===== config.mk =====
export PLATFORM = asap7
export DESIGN_NAME = frame_stream_tx
export DESIGN_NICKNAME = d
export VERILOG_FILES = /design/src/rtl/frame_stream_pkg.sv /design/src/rtl/frame_stream_tx_video_timing_gen.sv /design/src/rtl/frame_stream_tx.sv
export SDC_FILE = /design/constraint.sdc
export NUM_CORES = 1
export LEC_CHECK = 0
export ABC_CLOCK_PERIOD_IN_PS = 750
export BUFFER_PORTS_ARGS = -buffer_cell BUFx2_ASAP7_75t_R
export CAP_MARGIN = 25
export CORE_MARGIN = 1.2
export CORE_UTILIZATION = 54
export CORNER = WC
export DETAILED_ROUTE_END_ITERATION = 16
export GPL_ROUTABILITY_DRIVEN = 1
export HOLD_SLACK_MARGIN = 12.0
export MAX_ROUTING_LAYER = M5
export PLACE_DENSITY = 0.92
export RECOVER_POWER = 50
export SLEW_MARGIN = 20
export SYNTH_ARGS = -nofsm -noshare
export SYNTH_HDL_FRONTEND = slang
export SYNTH_HIERARCHICAL = 1
export SYNTH_MINIMUM_KEEP_SIZE = 0
export SYNTH_SLANG_ARGS = --single-unit

===== constraint.sdc =====
# times in ps, capacitances in fF
create_clock -name clk -period 750 [get_ports clk]
set_input_delay 112.5 -clock clk [delete_from_list [all_inputs] [get_ports clk]]
set_output_delay 112.5 -clock clk [all_outputs]
set_load 10 [all_outputs]

===== src/rtl/frame_stream_pkg.sv =====
// Shared types and raster-geometry helpers for the frame stream transmitter.
package frame_stream_pkg;

  typedef enum logic {IDLE, RUN} state_t;

  function automatic int unsigned total_len(input int unsigned act, input int unsigned fp,
                                            input int unsigned sync, input int unsigned bp);
    return act + fp + sync + bp;
  endfunction

  // Sync window is [lo, hi): it starts right after the front porch.
  function automatic int unsigned sync_lo(input int unsigned act, input int unsigned fp);
    return act + fp;
  endfunction

  function automatic int unsigned sync_hi(input int unsigned act, input int unsigned fp,
                                          input int unsigned sync);
    return act + fp + sync;
  endfunction

endpackage


===== src/rtl/frame_stream_tx_video_timing_gen.sv =====
// Raster h/v counters with active/sync/last-pixel decode; counters sit at 0 while disabled.
module video_timing_gen
  import frame_stream_pkg::*;
#(
  parameter int H_ACTIVE = 170,
  parameter int V_ACTIVE = 240,
  parameter int H_FP     = 8,
  parameter int H_SYNC   = 16,
  parameter int H_BP     = 8,
  parameter int V_FP     = 2,
  parameter int V_SYNC   = 2,
  parameter int V_BP     = 2
) (
  input  logic clk,
  input  logic rst,
  input  logic en,
  output logic act,
  output logic hs,
  output logic vs,
  output logic last_pixel
);

  localparam int unsigned H_TOTAL = total_len(H_ACTIVE, H_FP, H_SYNC, H_BP);
  localparam int unsigned V_TOTAL = total_len(V_ACTIVE, V_FP, V_SYNC, V_BP);
  localparam int HW = $clog2(H_TOTAL + 1);
  localparam int VW = $clog2(V_TOTAL + 1);

  localparam logic [HW-1:0] H_ACT  = HW'(H_ACTIVE);
  localparam logic [HW-1:0] H_SLO  = HW'(sync_lo(H_ACTIVE, H_FP));
  localparam logic [HW-1:0] H_SHI  = HW'(sync_hi(H_ACTIVE, H_FP, H_SYNC));
  localparam logic [HW-1:0] H_LAST = HW'(H_TOTAL - 1);
  localparam logic [VW-1:0] V_ACT  = VW'(V_ACTIVE);
  localparam logic [VW-1:0] V_SLO  = VW'(sync_lo(V_ACTIVE, V_FP));
  localparam logic [VW-1:0] V_SHI  = VW'(sync_hi(V_ACTIVE, V_FP, V_SYNC));
  localparam logic [VW-1:0] V_LAST = VW'(V_TOTAL - 1);

  logic [HW-1:0] h_cnt;
  logic [VW-1:0] v_cnt;

  always_ff @(posedge clk or posedge rst) begin
    if (rst) begin
      h_cnt <= '0;
      v_cnt <= '0;
    end else if (!en) begin
      h_cnt <= '0;
      v_cnt <= '0;
    end else if (h_cnt == H_LAST) begin
      h_cnt <= '0;
      v_cnt <= (v_cnt == V_LAST) ? '0 : v_cnt + 1'b1;
    end else begin
      h_cnt <= h_cnt + 1'b1;
    end
  end

  assign act        = en && (h_cnt < H_ACT) && (v_cnt < V_ACT);
  assign hs         = en && (h_cnt >= H_SLO) && (h_cnt < H_SHI);
  assign vs         = en && (v_cnt >= V_SLO) && (v_cnt < V_SHI);
  assign last_pixel = en && (h_cnt == H_LAST) && (v_cnt == V_LAST);

endmodule


===== src/rtl/frame_stream_tx.sv =====
// Frame buffer to vsync/hsync/de RGB stream: stage 0 issues BRAM reads, stage 1 aligns timing with returned data.
module frame_stream_tx
  import frame_stream_pkg::*;
#(
  parameter int WIDTH      = 8,
  parameter int H_ACTIVE   = 170,
  parameter int V_ACTIVE   = 240,
  parameter int H_FP       = 8,
  parameter int H_SYNC     = 16,
  parameter int H_BP       = 8,
  parameter int V_FP       = 2,
  parameter int V_SYNC     = 2,
  parameter int V_BP       = 2,
  parameter int ADDR_WIDTH = 16
) (
  input  logic                  clk,
  input  logic                  rst,
  input  logic                  i_start,
  input  logic                  i_continuous,
  output logic                  o_rd_en,
  output logic [ADDR_WIDTH-1:0] o_rd_addr,
  input  logic [3*WIDTH-1:0]    i_rd_data,
  output logic                  o_vsync,
  output logic                  o_hsync,
  output logic                  o_de,
  output logic [WIDTH-1:0]      o_r_data,
  output logic [WIDTH-1:0]      o_g_data,
  output logic [WIDTH-1:0]      o_b_data,
  output logic                  o_busy,
  output logic                  o_frame_done
);

  state_t                state;
  logic [ADDR_WIDTH-1:0] addr;
  logic                  act, hs, vs, last_pixel;
  logic                  de_q, hs_q, vs_q, last_q, done_q, busy_q;

  video_timing_gen #(
    .H_ACTIVE(H_ACTIVE), .V_ACTIVE(V_ACTIVE),
    .H_FP(H_FP), .H_SYNC(H_SYNC), .H_BP(H_BP),
    .V_FP(V_FP), .V_SYNC(V_SYNC), .V_BP(V_BP)
  ) u_timing (
    .clk        (clk),
    .rst        (rst),
    .en         (state == RUN),
    .act        (act),
    .hs         (hs),
    .vs         (vs),
    .last_pixel (last_pixel)
  );

  always_ff @(posedge clk or posedge rst) begin
    if (rst) begin
      state  <= IDLE;
      addr   <= '0;
      de_q   <= 1'b0;
      hs_q   <= 1'b0;
      vs_q   <= 1'b0;
      last_q <= 1'b0;
      done_q <= 1'b0;
      busy_q <= 1'b0;
    end else begin
      de_q   <= act;
      hs_q   <= hs;
      vs_q   <= vs;
      last_q <= last_pixel;
      done_q <= last_q;
      // Busy spans the run plus the two pipeline cycles that drain the final pixel.
      busy_q <= (state == RUN) || last_q || ((state == IDLE) && i_start);
      case (state)
        IDLE: begin
          addr <= '0;
          if (i_start) state <= RUN;
        end
        RUN: begin
          if (last_pixel) begin
            addr <= '0;
            if (!i_continuous) state <= IDLE;
          end else if (act) begin
            addr <= addr + 1'b1;
          end
        end
        default: state <= IDLE;
      endcase
    end
  end

  assign o_rd_en      = act;
  assign o_rd_addr    = addr;
  assign o_de         = de_q;
  assign o_hsync      = hs_q;
  assign o_vsync      = vs_q;
  assign o_busy       = busy_q;
  assign o_frame_done = done_q;
  assign o_r_data     = de_q ? i_rd_data[3*WIDTH-1:2*WIDTH] : '0;
  assign o_g_data     = de_q ? i_rd_data[2*WIDTH-1:WIDTH]   : '0;
  assign o_b_data     = de_q ? i_rd_data[WIDTH-1:0]         : '0;

endmodule


== Word level (Yosys, flattened, before mapping) ==
Index checks and enable logic that the tools add are counted.
Word-level totals
  register bits after elaboration: 39
  input port bits: 28
  output and inout bits: 46
  logic and storage cells: 50
Operators by class
  $add $sub $neg: 3
  order comparisons: 6
  equal/unequal tests: 4
  muxes and demuxes: 15
  bitwise gates (word level): 1
  reductions and logical operators: 11
Operator list (count)
  8-bit 2-to-1 mux: 8
  8-bit less-than comparator (second input constant): 4
  16-bit 2-to-1 mux: 2
  16-bit one-hot mux with 2 select lines: 1
  16-bit by 1-bit adder with 16-bit output (second input constant): 1
  8-bit by 1-bit adder with 8-bit output (second input constant): 2
  8-bit == test (second input constant): 2
  8-bit greater-or-equal comparator (second input constant): 2
  1-bit logical AND: 9
  1-bit 2-to-1 mux: 3
  3-bit by 1-bit != test with 1-bit output (second input constant): 1
  1-bit logical OR: 2
  2-bit by 1-bit != test with 1-bit output (second input constant): 1
  1-bit one-hot mux with 2 select lines: 1
  1-bit NOT: 1

== Longest topological paths before layout ==
Gate-level depths: netlist of run 1.
  depth after elaboration: 6
  depth in mapped cells: 12
  gate-level depth less buffers: 8

== Hierarchy ==
The synthesis of run 1 kept the hierarchy.
By module, submodules not included
  frame_stream_tx: times used 1, cells an instance 141, area an instance 18.823 µm², seq. area each 8.719 µm²
  video_timing_gen: times used 1, cells an instance 124, area an instance 16.373 µm², seq. area each 6.065 µm²

== Worst setup path before layout of run 1 ==
No wires, ideal clock.
  path type: reg-to-reg
  start point: reg u_timing.h_cnt[2]
  end point: reg addr[11], in the netlist o_rd_addr[11]
  setup time: 33.0 ps
  arrival time: 565.2 ps
  data required time: 717.0 ps
  slack: 151.8 ps
  cell stages (with the launch flop): 12
  path buffers: 3
  period minus slack after synthesis: 598.2 ps
  path through: DFFASRHQNx1 AND2x2 OA21x2 OA21x2 OA211x2 BUFx2 INVx1 OR4x1 BUFx6f OAI21x1 OA211x2 BUFx3
Between the ends
  elaborated cells between the ends (all ways): 9
  classes of those cells: order compare: 1; eq/ne: 2; mux: 2; reduce/logical: 4
RTL lines
  from (decl): RTL line frame_stream_tx_video_timing_gen.sv:37  | logic [HW-1:0] h_cnt;
  from (signal assigned): RTL line frame_stream_tx_video_timing_gen.sv:51  | h_cnt <= h_cnt + 1'b1;
  8-bit less-than comparator: RTL line frame_stream_tx_video_timing_gen.sv:55  | assign act = en && (h_cnt < H_ACT) && (v_cnt < V_ACT);
  1-bit logical AND (2 in series): RTL line frame_stream_tx_video_timing_gen.sv:55
  via o_rd_en: RTL line frame_stream_tx.sv:20  | output logic o_rd_en,
  3-bit by 1-bit != test with 1-bit output (no source line)
  to (signal assigned): RTL line frame_stream_tx.sv:80  | addr <= addr + 1'b1;
  to (decl): RTL line frame_stream_tx.sv:34  | logic [ADDR_WIDTH-1:0] addr;
The timed path passes the listed nets, and every way through them passes these cells.
A chain may end at the register's enable or synchronous reset.

== Worst setup path after layout of run 1 ==
  start point: reg u_timing.v_cnt[5]
  end point: reg addr[8], in the netlist o_rd_addr[8]
Between the ends
  cells in the longest elaborated chain, start to end: 4
  elaborated cells between the ends (all ways): 7
  classes of those cells: order compare: 1; eq/ne: 2; mux: 2; reduce/logical: 2
Ends and longest elaborated chain
  from (decl): RTL line frame_stream_tx_video_timing_gen.sv:38  | logic [VW-1:0] v_cnt;
  from (signal assigned): RTL line frame_stream_tx_video_timing_gen.sv:49  | v_cnt <= (v_cnt == V_LAST) ? '0 : v_cnt + 1'b1;
  8-bit == test (*): RTL line frame_stream_tx_video_timing_gen.sv:58  | assign last_pixel = en && (h_cnt == H_LAST) && (v_cnt == V_LAST);
  1-bit logical AND (*): RTL line frame_stream_tx_video_timing_gen.sv:58
  via last_pixel: RTL line frame_stream_tx.sv:35  | logic act, hs, vs, last_pixel;
  16-bit 2-to-1 mux: RTL line frame_stream_tx.sv:76  | if (last_pixel) begin
  16-bit one-hot mux with 2 select lines: RTL line frame_stream_tx.sv:70  | case (state)
Mark *: on every way through the listed nets, which the timed path passes. The rest lies on a longest branch.

==> reports/qor.csv, run 1 <==
stage,metric,value,unit
timing,fin_ws,151.3,ps
yosys,ys_top_cells_by_count,"INVx1, DFFASRHQNx1, AND2x2, OR3x1, AND3x1",
layout,nFillCells,330,
layout,areaGrowthSynthToFinish,21.67,%
global_route,grt_pass1_vias,2395,
route,wl_m2,245,microns
timing,hold_viol_final,0,
timing,fin_crit_sh,0.7983,
clocking,postCtsSetupBuffers,0,
yosys,synth.avg_cell_area,0.1328,sq um
hold_path,hold_class,in -> reg,
route,wl_m4,60,microns
route,wl_per_cell,1.671,microns
yosys,yosysWarnings,33,
worst_setup_path,critPathLaunchType,flip-flop,
yosys,async_reset_ff_frac,1.000,
global_route,grt_max_degree,26,
place,dpl_worst_slack,162.5,ps
route,m3_length,363,microns
route,drc,0,
floorplan,dieWidth,10.47,microns
floorplan,pin_count,74,
global_route,track_usage,0.1043,
timing,slew_violations,0,
clocking,ctsResizeCount,0,
pwr,fin_total_pwr,0.2279,mW
worst_setup_path,worst_ep_arrival_time,677,ps
hold_path,min_to,state,
yosys,yosysSeqAreaShare,0.4200,
clocking,cts_root_buffer,BUFx2,
layout,drive_gt1_frac,0.4329,
worst_setup_path,criticalPathCategory,reg -> reg,
worst_setup_path,r2r_cells,7,
place,dp_hpwl,561.8,microns
run,maxCapViolations,0,
status,status,completed,
place,place.gp.congestion,0.6049,
worst_setup_path,crit_required,828,ps
yosys,synth_area,35.20,sq um
worst_setup_path,crit_path_end_kind,flip-flop,
worst_setup_path,r2r-end,o_rd_addr[8],
yosys,yosys.cell_count.top_type,INVx1,
route,ant_nets,0,
clocking,cts_tree,done,
layout,fin_nets,392,
timing,fin_skew,7.187,ps
clocking,path_clk_slew,54,ps
yosys,netlist_top_cells_area,"DFFASRHQNx1, AND2x2, INVx1, OR3x1, OAI21x1",
floorplan,num_rows,29,
floorplan,die_h,10.47,microns
worst_setup_path,r2r_slack,151,ps
route,drtPass1Iterations,4,
clocking,htreeDepth,2,
yosys,synthFlopType,DFFASRHQNx1,
yosys,synth.distinct_cells,31,
timing,fmax,1.670,GHz
layout,fin_util,0.6843,
floorplan,start_util,0.5624,
timing,setup_viol,0,
global_route,overflow,0,
clocking,clockBufferDepth,2,
clocking,clock_latency,79,ps
timing,worstMarginPinSlew,214.0,ps
timing,rsz0062_at_grt,no,
place,port_buffers,73,
clocking,clkSinkCount,39,
clocking,cts_made_buffers,5,
hold_path,hold_depth,2,
clocking,cts_hold_buf,0,
pwr,power_leakage,447.4,nW
floorplan,core,62.58,sq um
layout,n_antenna_cell,0,
hold_path,hp-start,i_start,
worst_setup_path,cp_max_fo,16,
pwr,peakVddDrop,0.001686,V
global_route,grt_first_pass_wirelength,1.160,mm
route,wl,707,microns
worst_setup_path,r2r-start,u_timing/v_cnt[5],
route,dr.first_iter.drc_count,78,
yosys,synth.ff_latch_count,39,
pwr,powerDensity,5321,nW/um^2
floorplan,fp.dieArea,109.7,sq um
timing,setup_tns,0,ps
timing,period_needed,598.7,ps
yosys,syn_inst,265,
timing,max-slew-margin-rel,0.3312,
route,via_count,2676,
yosys,synth_top_area_frac,0.4200,
route,vias_per_cell,6.326,
yosys,synth_area_leader_cell,DFFASRHQNx1,
-- cells by family (layout without fill, tap and decap cells) --
family / Yosys count / in the layout / share of synthesized area
other: 2 / 39 / 0.002486
XOR/XNOR: 7 / 7 / 0.03190
AO/OA/AOI/OAI: 40 / 40 / 0.1326
AND/OR/NAND/NOR: 116 / 116 / 0.3061
buffers and inverters: 61 / 124 / 0.1069
flip-flops: 39 / 39 / 0.4200
-- state kept, by name, summed over array words and instances (netlist names) --
register / count
last_q: 1
o_rd_addr: 16
u_timing/h_cnt: 8
o_vsync: 1
o_frame_done: 1
u_timing/v_cnt: 8
o_hsync: 1
o_de: 1
state: 1
o_busy: 1
-- layout make-up --
class | count | area [sq um] | area share
clock buffer | 7 | 0.7436 | 0.01736
clock inverter | 1 | 0.07290 | 0.001702
inverter | 41 | 1.793 | 0.04188
multi-input combinational | 163 | 16.56 | 0.3868
sequential | 39 | 14.78 | 0.3452
tap | 58 | 1.691 | 0.03950
tie | 39 | 1.706 | 0.03984
timing repair buffer | 75 | 5.468 | 0.1277
-- worst max path at each step --
stage / start / cells after the start / to / slack [ps]
floorplan: u_timing/h_cnt[2] / 11 / o_rd_addr[11] / 152
global placement: u_timing/v_cnt[5] / 7 / o_rd_addr[8] / 173
detailed placement: u_timing/h_cnt[1] / 8 / o_rd_addr[9] / 163
CTS: u_timing/h_cnt[1] / 8 / o_rd_addr[9] / 155
global route: u_timing/h_cnt[1] / 8 / o_rd_addr[9] / 135
finish: u_timing/v_cnt[5] / 7 / o_rd_addr[8] / 151
-- critical path: stages, from the launching register on --
cell and delay, ps:
DFFASRHQNx1 131, OR4x1 79, OR5x1 110, INVx1 24, AND3x1 54, NOR2x1 74, OA211x2 89, AO21x1 35
-- routing by layer --
layer  vias up  part of all wire  track usage
M1        1030                 -            -
M2        1410              0.35       0.1685
M3         183              0.51       0.1673
M4          53             0.085      0.02046
M5           0             0.054      0.03410
M6           0                 0            -
M7           -                 0            -
-- stage by stage --
step           hold slack (ps)  std cells  cell area (sq um)
6_report                 60.83        423              42.82
5_1_grt                  53.90        423              42.82
4_1_cts                  59.36        423              42.82
3_5_place_dp             75.72        415              42.01
3_3_place_gp             73.55        415              42.01
2_1_floorplan            70.14        302              36.81
-- placed cells by master (no fill, tap or decap) --
cell          n
BUFx2        80
AND4x1        4
BUFx10        1
AND3x2        1
BUFx8         1
OAI21x1      10
OR2x2         7
AND4x2        2
NOR3x1        1
TIEHIx1      39
OA211x2       8
INVx1        41
AND2x2       35
AO32x1        1
OR4x1        10
AND3x1       13
AND5x1        3
XNOR2x2       6
OR3x2         1
OR5x1         3
DFFASRHQNx1  39
AO21x1        6
XOR2x2        1
OA21x2        9
NAND2x1       9
AOI21x1       3
OA31x2        3
OR5x2         2
INVx3         1
OR3x1        15
NOR2x1       10
-- where the power goes --
group	total [mW]	leakage (nW)	internal [mW]	switching (mW)
Combinational	0.130	350	0.0472	0.0824
Sequential	0.0687	84.1	0.0512	0.0174
Clock	0.0292	13.3	0.0137	0.0155
No activity file was read; power rests on OpenSTA's default activity.
==> inputs of run 2 (changes only) <==
--- a/config.mk
+++ b/config.mk
@@ -5,17 +5,18 @@
 export SDC_FILE = /design/constraint.sdc
 export NUM_CORES = 1
 export LEC_CHECK = 0
-export ABC_CLOCK_PERIOD_IN_PS = 750
+export ABC_AREA = 1
+export ABC_CLOCK_PERIOD_IN_PS = 480
 export BUFFER_PORTS_ARGS = -buffer_cell BUFx2_ASAP7_75t_R
 export CAP_MARGIN = 25
 export CORE_MARGIN = 1.2
-export CORE_UTILIZATION = 54
+export CORE_UTILIZATION = 49
 export CORNER = WC
 export DETAILED_ROUTE_END_ITERATION = 16
 export GPL_ROUTABILITY_DRIVEN = 1
 export HOLD_SLACK_MARGIN = 12.0
 export MAX_ROUTING_LAYER = M5
-export PLACE_DENSITY = 0.92
+export PLACE_DENSITY = 0.88
 export RECOVER_POWER = 50
 export SLEW_MARGIN = 20
 export SYNTH_ARGS = -nofsm -noshare
==> constraint.sdc (replaced) <==
# times in ps, capacitances in fF
create_clock -name clk -period 480 [get_ports clk]
set_input_delay 72 -clock clk [delete_from_list [all_inputs] [get_ports clk]]
set_output_delay 72 -clock clk [all_outputs]
set_load 10 [all_outputs]
==> reports/qor.csv, run 2 <==
stage,metric,value,unit
route,dr.first_iter.drc_count,29,
place,dp_hpwl,637.7,microns
worst_setup_path,critPathTopFamily,simple AND/OR/NAND/NOR gates,
worst_setup_path,critPathLaunchType,flip-flop,
global_route,grt_pass1_vias,2671,
timing,period_needed,472.0,ps
clocking,clkSinkCount,39,
pwr,p_sw_frac,0.5328,
yosys,ys_top_cells_by_count,"INVx1, DFFASRHQNx1, NAND2x1, NOR2x1, AND2x2",
yosys,synth_area,37.69,sq um
yosys,yosysWarnings,33,
clocking,clock_latency,82,ps
clocking,cts_root_buffer,BUFx2,
route,drc,0,
worst_setup_path,r2r-start,u_timing/h_cnt[2],
global_route,grt_util_m3,0.1546,
floorplan,dieWidth,11.17,microns
layout,final_common_cell,BUFx2,
timing,fin_ws,8.017,ps
global_route,track_usage,0.09978,
clocking,htreeDepth,2,
worst_setup_path,r2r_slack,15,ps
timing,fmax,2.119,GHz
route,drtPass1Iterations,3,
worst_setup_path,crit_path_end_kind,primary output,
global_route,grt_max_degree,26,
worst_setup_path,crit_required,408,ps
yosys,yosys.cell_count.top_type,INVx1,
floorplan,num_rows,31,
route,via_count,2818,
timing,fin_skew,9.465,ps
floorplan,die_h,11.17,microns
hold_path,hold_class,in -> async,
global_route,overflow,0,
pwr,power_leakage,514.0,nW
worst_setup_path,worst_ep_arrival_time,400,ps
timing,slew_violations,0,
pwr,peakVddDrop,0.004146,V
pwr,powerDensity,8309,nW/um^2
yosys,synth.ff_latch_count,39,
layout,largest_reg_flops,16,
timing,hold_viol_final,0,
yosys,syn_inst,295,
timing,setup_viol,0,
global_route,grt_first_pass_wirelength,1.260,mm
status,status,completed,
worst_setup_path,r2r_cells,10,
clocking,cts_tree,done,
yosys,synth.distinct_cells,28,
layout,fin_nets,457,
worst_setup_path,criticalPathCategory,reg -> out,
timing,hold_slack,32.71,ps
timing,rsz0062_at_grt,yes,
global_route,use_m2,0.1771,
yosys,yosysSeqAreaShare,0.3923,
layout,n_antenna_cell,0,
worst_setup_path,cp_max_fo,6,
yosys,async_reset_ff_frac,1.000,
yosys,synthFlopType,DFFASRHQNx1,
worst_setup_path,cpPeakStageDelay,105,ps
pwr,p_clk_frac,0.115,
worst_setup_path,r2r-end,o_rd_addr[13],
pwr,intPower,0.1885,mW
place,port_buffers,73,
floorplan,pin_count,74,
worst_setup_path,crit_chain,NOR2x1 -> AND2x4 -> OR3x1 -> NOR2x2 -> BUFx6f,
route,wl_per_cell,1.551,microns
worst_setup_path,cp_num_buf_inv,1,
place,place.gp.congestion,0.6609,
pwr,p_seq_frac,0.261,
yosys,netlist_top_cells_area,"DFFASRHQNx1, NAND2x1, NOR2x1, AND2x2, INVx1",
layout,areaGrowthSynthToFinish,29.17,%
route,ant_nets,0,
worst_setup_path,crit_slowest_cell,DFFASRHQNx1,
pwr,netSwitchingPower,0.2155,mW
clocking,cts_made_buffers,5,
pwr,p_comb_frac,0.624,
clocking,clockBufferDepth,2,
floorplan,fp.dieArea,124.8,sq um
timing,fin_crit_sh,0.9833,
timing,worstMarginPinSlew,208.1,ps
layout,drive_gt1_frac,0.3977,
route,vias_per_cell,5.728,
floorplan,core,72.77,sq um
route,wl,763,microns
global_route,grt_most_used_layer,M2,
run,maxCapViolations,0,
yosys,synth.avg_cell_area,0.1278,sq um
timing,max-slew-margin-rel,0.3497,
global_route,grt_use_m4,0.02552,
layout,final_cell_mix,"BUFx2, INVx1, DFFASRHQNx1, TIEHIx1",
floorplan,start_util,0.5179,
clocking,path_clk_slew,60,ps
place,dpl_worst_slack,18.97,ps
yosys,synth_top_area_frac,0.3923,
yosys,synth_area_leader_cell,DFFASRHQNx1,
-- run 2: cell types whose count changed after synthesis, sizes merged, moves of 5 or more --
| cell | previous run | this run |
|---|---|---|
| NAND2 | 9 | 38 |
| NOR2 | 10 | 37 |
| AOI21 | 3 | 16 |
| BUF | 20 | 7 |
| INV | 41 | 54 |
| OR3 | 16 | 6 |
| OR4 | 10 | 1 |
| OA211 | 8 | 0 |
| NOR3 | 1 | 8 |
| OR2 | 7 | 1 |
| XNOR2 | 6 | 0 |
| OR5 | 5 | 0 |
-- run 2: worst register-to-register path, stage by stage, from the launching register on --
cell         delay (ps)
DFFASRHQNx1         115
AND2x4               42
OR3x1                44
OAI21x1              27
NOR2x2               37
INVx2                26
NOR3x1               26
NAND2x1              42
NOR3x1               32
AND2x2               37
NOR2x1               17
-- run 2: layer usage --
metal,part of all wire,wire length [microns]
M3,0.48,365
M5,0.018,14
M7,0,0
M6,0,0
M2,0.38,289
M4,0.12,93
-- run 2: repair_timing --
action,in CTS,in global routing
pin swaps,0,2
endpoints found under the setup margin,1,6
resized for setup,3,1
endpoints found under the hold margin,0,1
setup buffers,2,2
hold buffers,0,1
-- run 2: worst max-delay path by stage --
stage | startpoint | end | cells past startpoint
floorplan | u_timing/h_cnt[6] | o_rd_addr[13] | 10
global placement | u_timing/h_cnt[7] | o_rd_addr[13] | 9
detailed placement | u_timing/h_cnt[7] | o_rd_addr[13] | 9
CTS | u_timing/v_cnt[6] | o_rd_en | 5
global route | u_timing/h_cnt[2] | o_rd_addr[13] | 10
finish | u_timing/v_cnt[6] | o_rd_en | 5
-- run 2: area by class of cell --
class	instances	area, sq um
Clock buffer	7	0.7436
Clock inverter	1	0.07290
Fill cell	388	24.09
Inverter	54	2.552
Multi-Input combinational cell	193	19.81
Sequential cell	39	14.78
Tap cell	62	1.808
Tie cell	39	1.706
Timing Repair Buffer	97	7.203
-- run 2: per-stage QoR --
step                      cells  cell area (sq um)  power, mW  utilization  setup TNS, ps
after floorplan             332              39.45     0.3110            -         -85.09
after global placement      479              47.36     0.3542       0.6508              0
after detailed placement    479              47.36     0.3576       0.6508              0
after CTS                   489              48.39     0.4047       0.6650              0
after global routing        492              48.68     0.4188       0.6690         -11.45
final                       492              48.68     0.4045       0.6690              0
-- run 2: cells by family after synthesis --
kind of cell,share of synthesized area
compound gates,0.1280
xor+xnor,0.01277
buf+inv,0.08433
flops,0.3923
other cells,0.002321
simple gates,0.3803
-- run 2: power groups by stage --
stage | logic (mW) | registers [mW] | clock network (mW)
final | 0.252 | 0.105 | 0.0466
after global routing | 0.262 | 0.107 | 0.0496
after detailed placement | 0.250 | 0.108 | 0
after global placement | 0.247 | 0.107 | 0
after CTS | 0.252 | 0.106 | 0.0471
after floorplan | 0.203 | 0.108 | 0
==> inputs of run 3 (changes only) <==
--- a/config.mk
+++ b/config.mk
@@ -21,6 +21,4 @@
 export SLEW_MARGIN = 20
 export SYNTH_ARGS = -nofsm -noshare
 export SYNTH_HDL_FRONTEND = slang
-export SYNTH_HIERARCHICAL = 1
-export SYNTH_MINIMUM_KEEP_SIZE = 0
 export SYNTH_SLANG_ARGS = --single-unit
==> reports/qor.csv, run 3 <==
stage,metric,value,unit
status,status,completed,
place,dp.cells,467,
place,dpl_worst_slack,20.23,ps
pwr,powerDensity,2349,nW/um^2
route,via_count,2787,
layout,final_cells,482,
place,place.gp.congestion,0.5882,
clocking,clockBufferDepth,2,
pwr,power_leakage,574.5,nW
clocking,clkSinkCount,39,
layout,final_cell_mix,"BUFx2, INVx1, DFFASRHQNx1, TIEHIx1, NOR2x1",
worst_setup_path,critPathLaunchType,flip-flop,
yosys,yosys.area_share.adder,0,
yosys,yosysSeqAreaShare,0.3952,
layout,nFillCells,396,
timing,slew_violations,0,
layout,fin_nets,447,
worst_setup_path,cp_max_fo,5,
layout,final_area,47.79,sq um
global_route,grt_pass1_vias,2613,
yosys,synth_comb_area_leader,simple AND/OR/NAND/NOR gates,
floorplan,fp.dieArea,124.0,sq um
yosys,synth-compound-area-share,0.1520,
route,wl_m2,287,microns
clocking,path_clk_slew,52,ps
timing,hold_viol_final,0,
route,drtPass1Iterations,4,
timing,setup_viol,0,
layout,regArea,14.78,sq um
clocking,htreeDepth,2,
timing,max-slew-margin-rel,0.6079,
yosys,synth.distinct_cells,30,
layout,n_antenna_cell,0,
route,wl_m4,88,microns
clocking,cts_made_buffers,5,
timing,fmax,2.137,GHz
timing,rsz0062_at_grt,yes,
timing,fin_crit_sh,0.9749,
floorplan,pin_count,74,
run,maxCapViolations,0,
layout,areaGrowthSynthToFinish,27.75,%
clocking,cts_root_buffer,BUFx2,
layout,largest_reg_flops,16,
yosys,synthSimpleGateAreaFrac,0.3453,
floorplan,num_rows,31,
layout,drive_gt1_frac,0.3762,
timing,fin_skew,8.520,ps
floorplan,die_h,11.14,microns
pwr,peakVddDrop,0.001076,V
route,drc,0,
yosys,synth.ff_latch_count,39,
place,dp_hpwl,609.9,microns
pwr,fin_total_pwr,0.1123,mW
timing,setup_tns,0,ps
layout,multi_input_area,19.46,sq um
timing,worstMarginPinSlew,125.5,ps
worst_setup_path,crit_path_end_kind,primary output,
yosys,yosysWarnings,1,
layout,fin_util,0.6568,
route,m3_length,346,microns
route,wl,740,microns
yosys,syn_inst,287,
floorplan,start_util,0.5141,
yosys,yosys.cell_count.top_type,INVx1,
route,dr.max_layer_used,M5,
timing,fin_ws,12.04,ps
place,port_buffers,73,
yosys,ys_top_cells_by_count,"INVx1, DFFASRHQNx1, NOR2x1, AND2x2, NAND2x1",
layout,final_common_cell,BUFx2,
global_route,grt_max_degree,26,
floorplan,core,72.77,sq um
yosys,synthFlopType,DFFASRHQNx1,
place,placed_cell_area,46.63,sq um
yosys,synth.avg_cell_area,0.1304,sq um
global_route,overflow,0,
worst_setup_path,criticalPathCategory,reg -> out,
hold_path,hold_class,in -> reg,
worst_setup_path,worst_ep_arrival_time,396,ps
yosys,async_reset_ff_frac,1.000,
timing,period_needed,468.0,ps
yosys,synth_area_leader_cell,DFFASRHQNx1,
route,ant_nets,0,
yosys,synth_top_area_frac,0.3952,
route,dr.first_iter.drc_count,53,
global_route,grt_first_pass_wirelength,1.209,mm
route,wl_per_cell,1.535,microns
yosys,synth_area,37.41,sq um
clocking,clock_latency,79,ps
global_route,track_usage,0.09604,
timing,hold_slack,31.19,ps
clocking,cts_tree,done,
yosys,netlist_top_cells_area,"DFFASRHQNx1, NOR2x1, AND2x2, OAI21x1, NAND2x1",
worst_setup_path,crit_required,408,ps
route,vias_per_cell,5.782,
yosys,synth_xor_area_frac,0.02143,
floorplan,dieWidth,11.14,microns
## run 3: cells by family (layout without fill, tap and decap cells)
family,count (synthesis),in the layout
simple gates,133,133
buf+inv,57,152
compound gates,52,52
flops,39,39
xor+xnor,5,5
other cells,1,39
## run 3: what timing repair did
item | in CTS | in global routing
setup buffers | 3 | 1
gates resized for setup | 2 | 2
endpoints found under the hold margin | 9 | 0
pin swaps | 0 | 2
endpoints found under the setup margin | 1 | 10
hold buffers | 3 | 0
## run 3: cell type report
class / count / area share
multi-input cells: 190 / 0.4073
tie cells: 39 / 0.03569
clock buffers: 8 / 0.01647
inverters: 50 / 0.04759
well taps: 62 / 0.03783
repair buffers: 94 / 0.1458
flip-flops and latches: 39 / 0.3093
## run 3: final timing paths
kind	startpoint	endpoint	slack [ps]	cells after the start
setup reg to reg	u_timing.h_cnt[6]	o_rd_addr[3]	24	9
min in group asynchronous	rst	u_timing.v_cnt[6]	37	3
hold reg to reg	last_q	o_frame_done	66	1
setup / recovery	u_timing.v_cnt[6]	o_rd_en	12	6
hold / removal	i_start	o_busy	31	2
max in group asynchronous	rst	u_timing.h_cnt[7]	306	4
## run 3: per-layer routing
metal | track usage | up-vias
M6 | - | 0
M2 | 0.1638 | 1517
M1 | - | 1112
M4 | 0.02924 | 18
M5 | 0.01884 | 0
M7 | - | -
M3 | 0.1476 | 140
## run 3: power by group
group | switching, mW | leakage [nW] | internal [mW]
registers | 0 | 82.0 | 0.0461
clock network | 0.0232 | 12.3 | 0.0208
logic | 0.0147 | 480 | 0.00678
total | 0.0380 | 575 | 0.0737
## run 3: critical path, cell delays in order (launching register included)
cell	delay, ps
DFFASRHQNx1	103
NOR2x1	41
NAND2x2	41
AND2x2	43
INVx1	20
NOR2x2	19
BUFx3	48
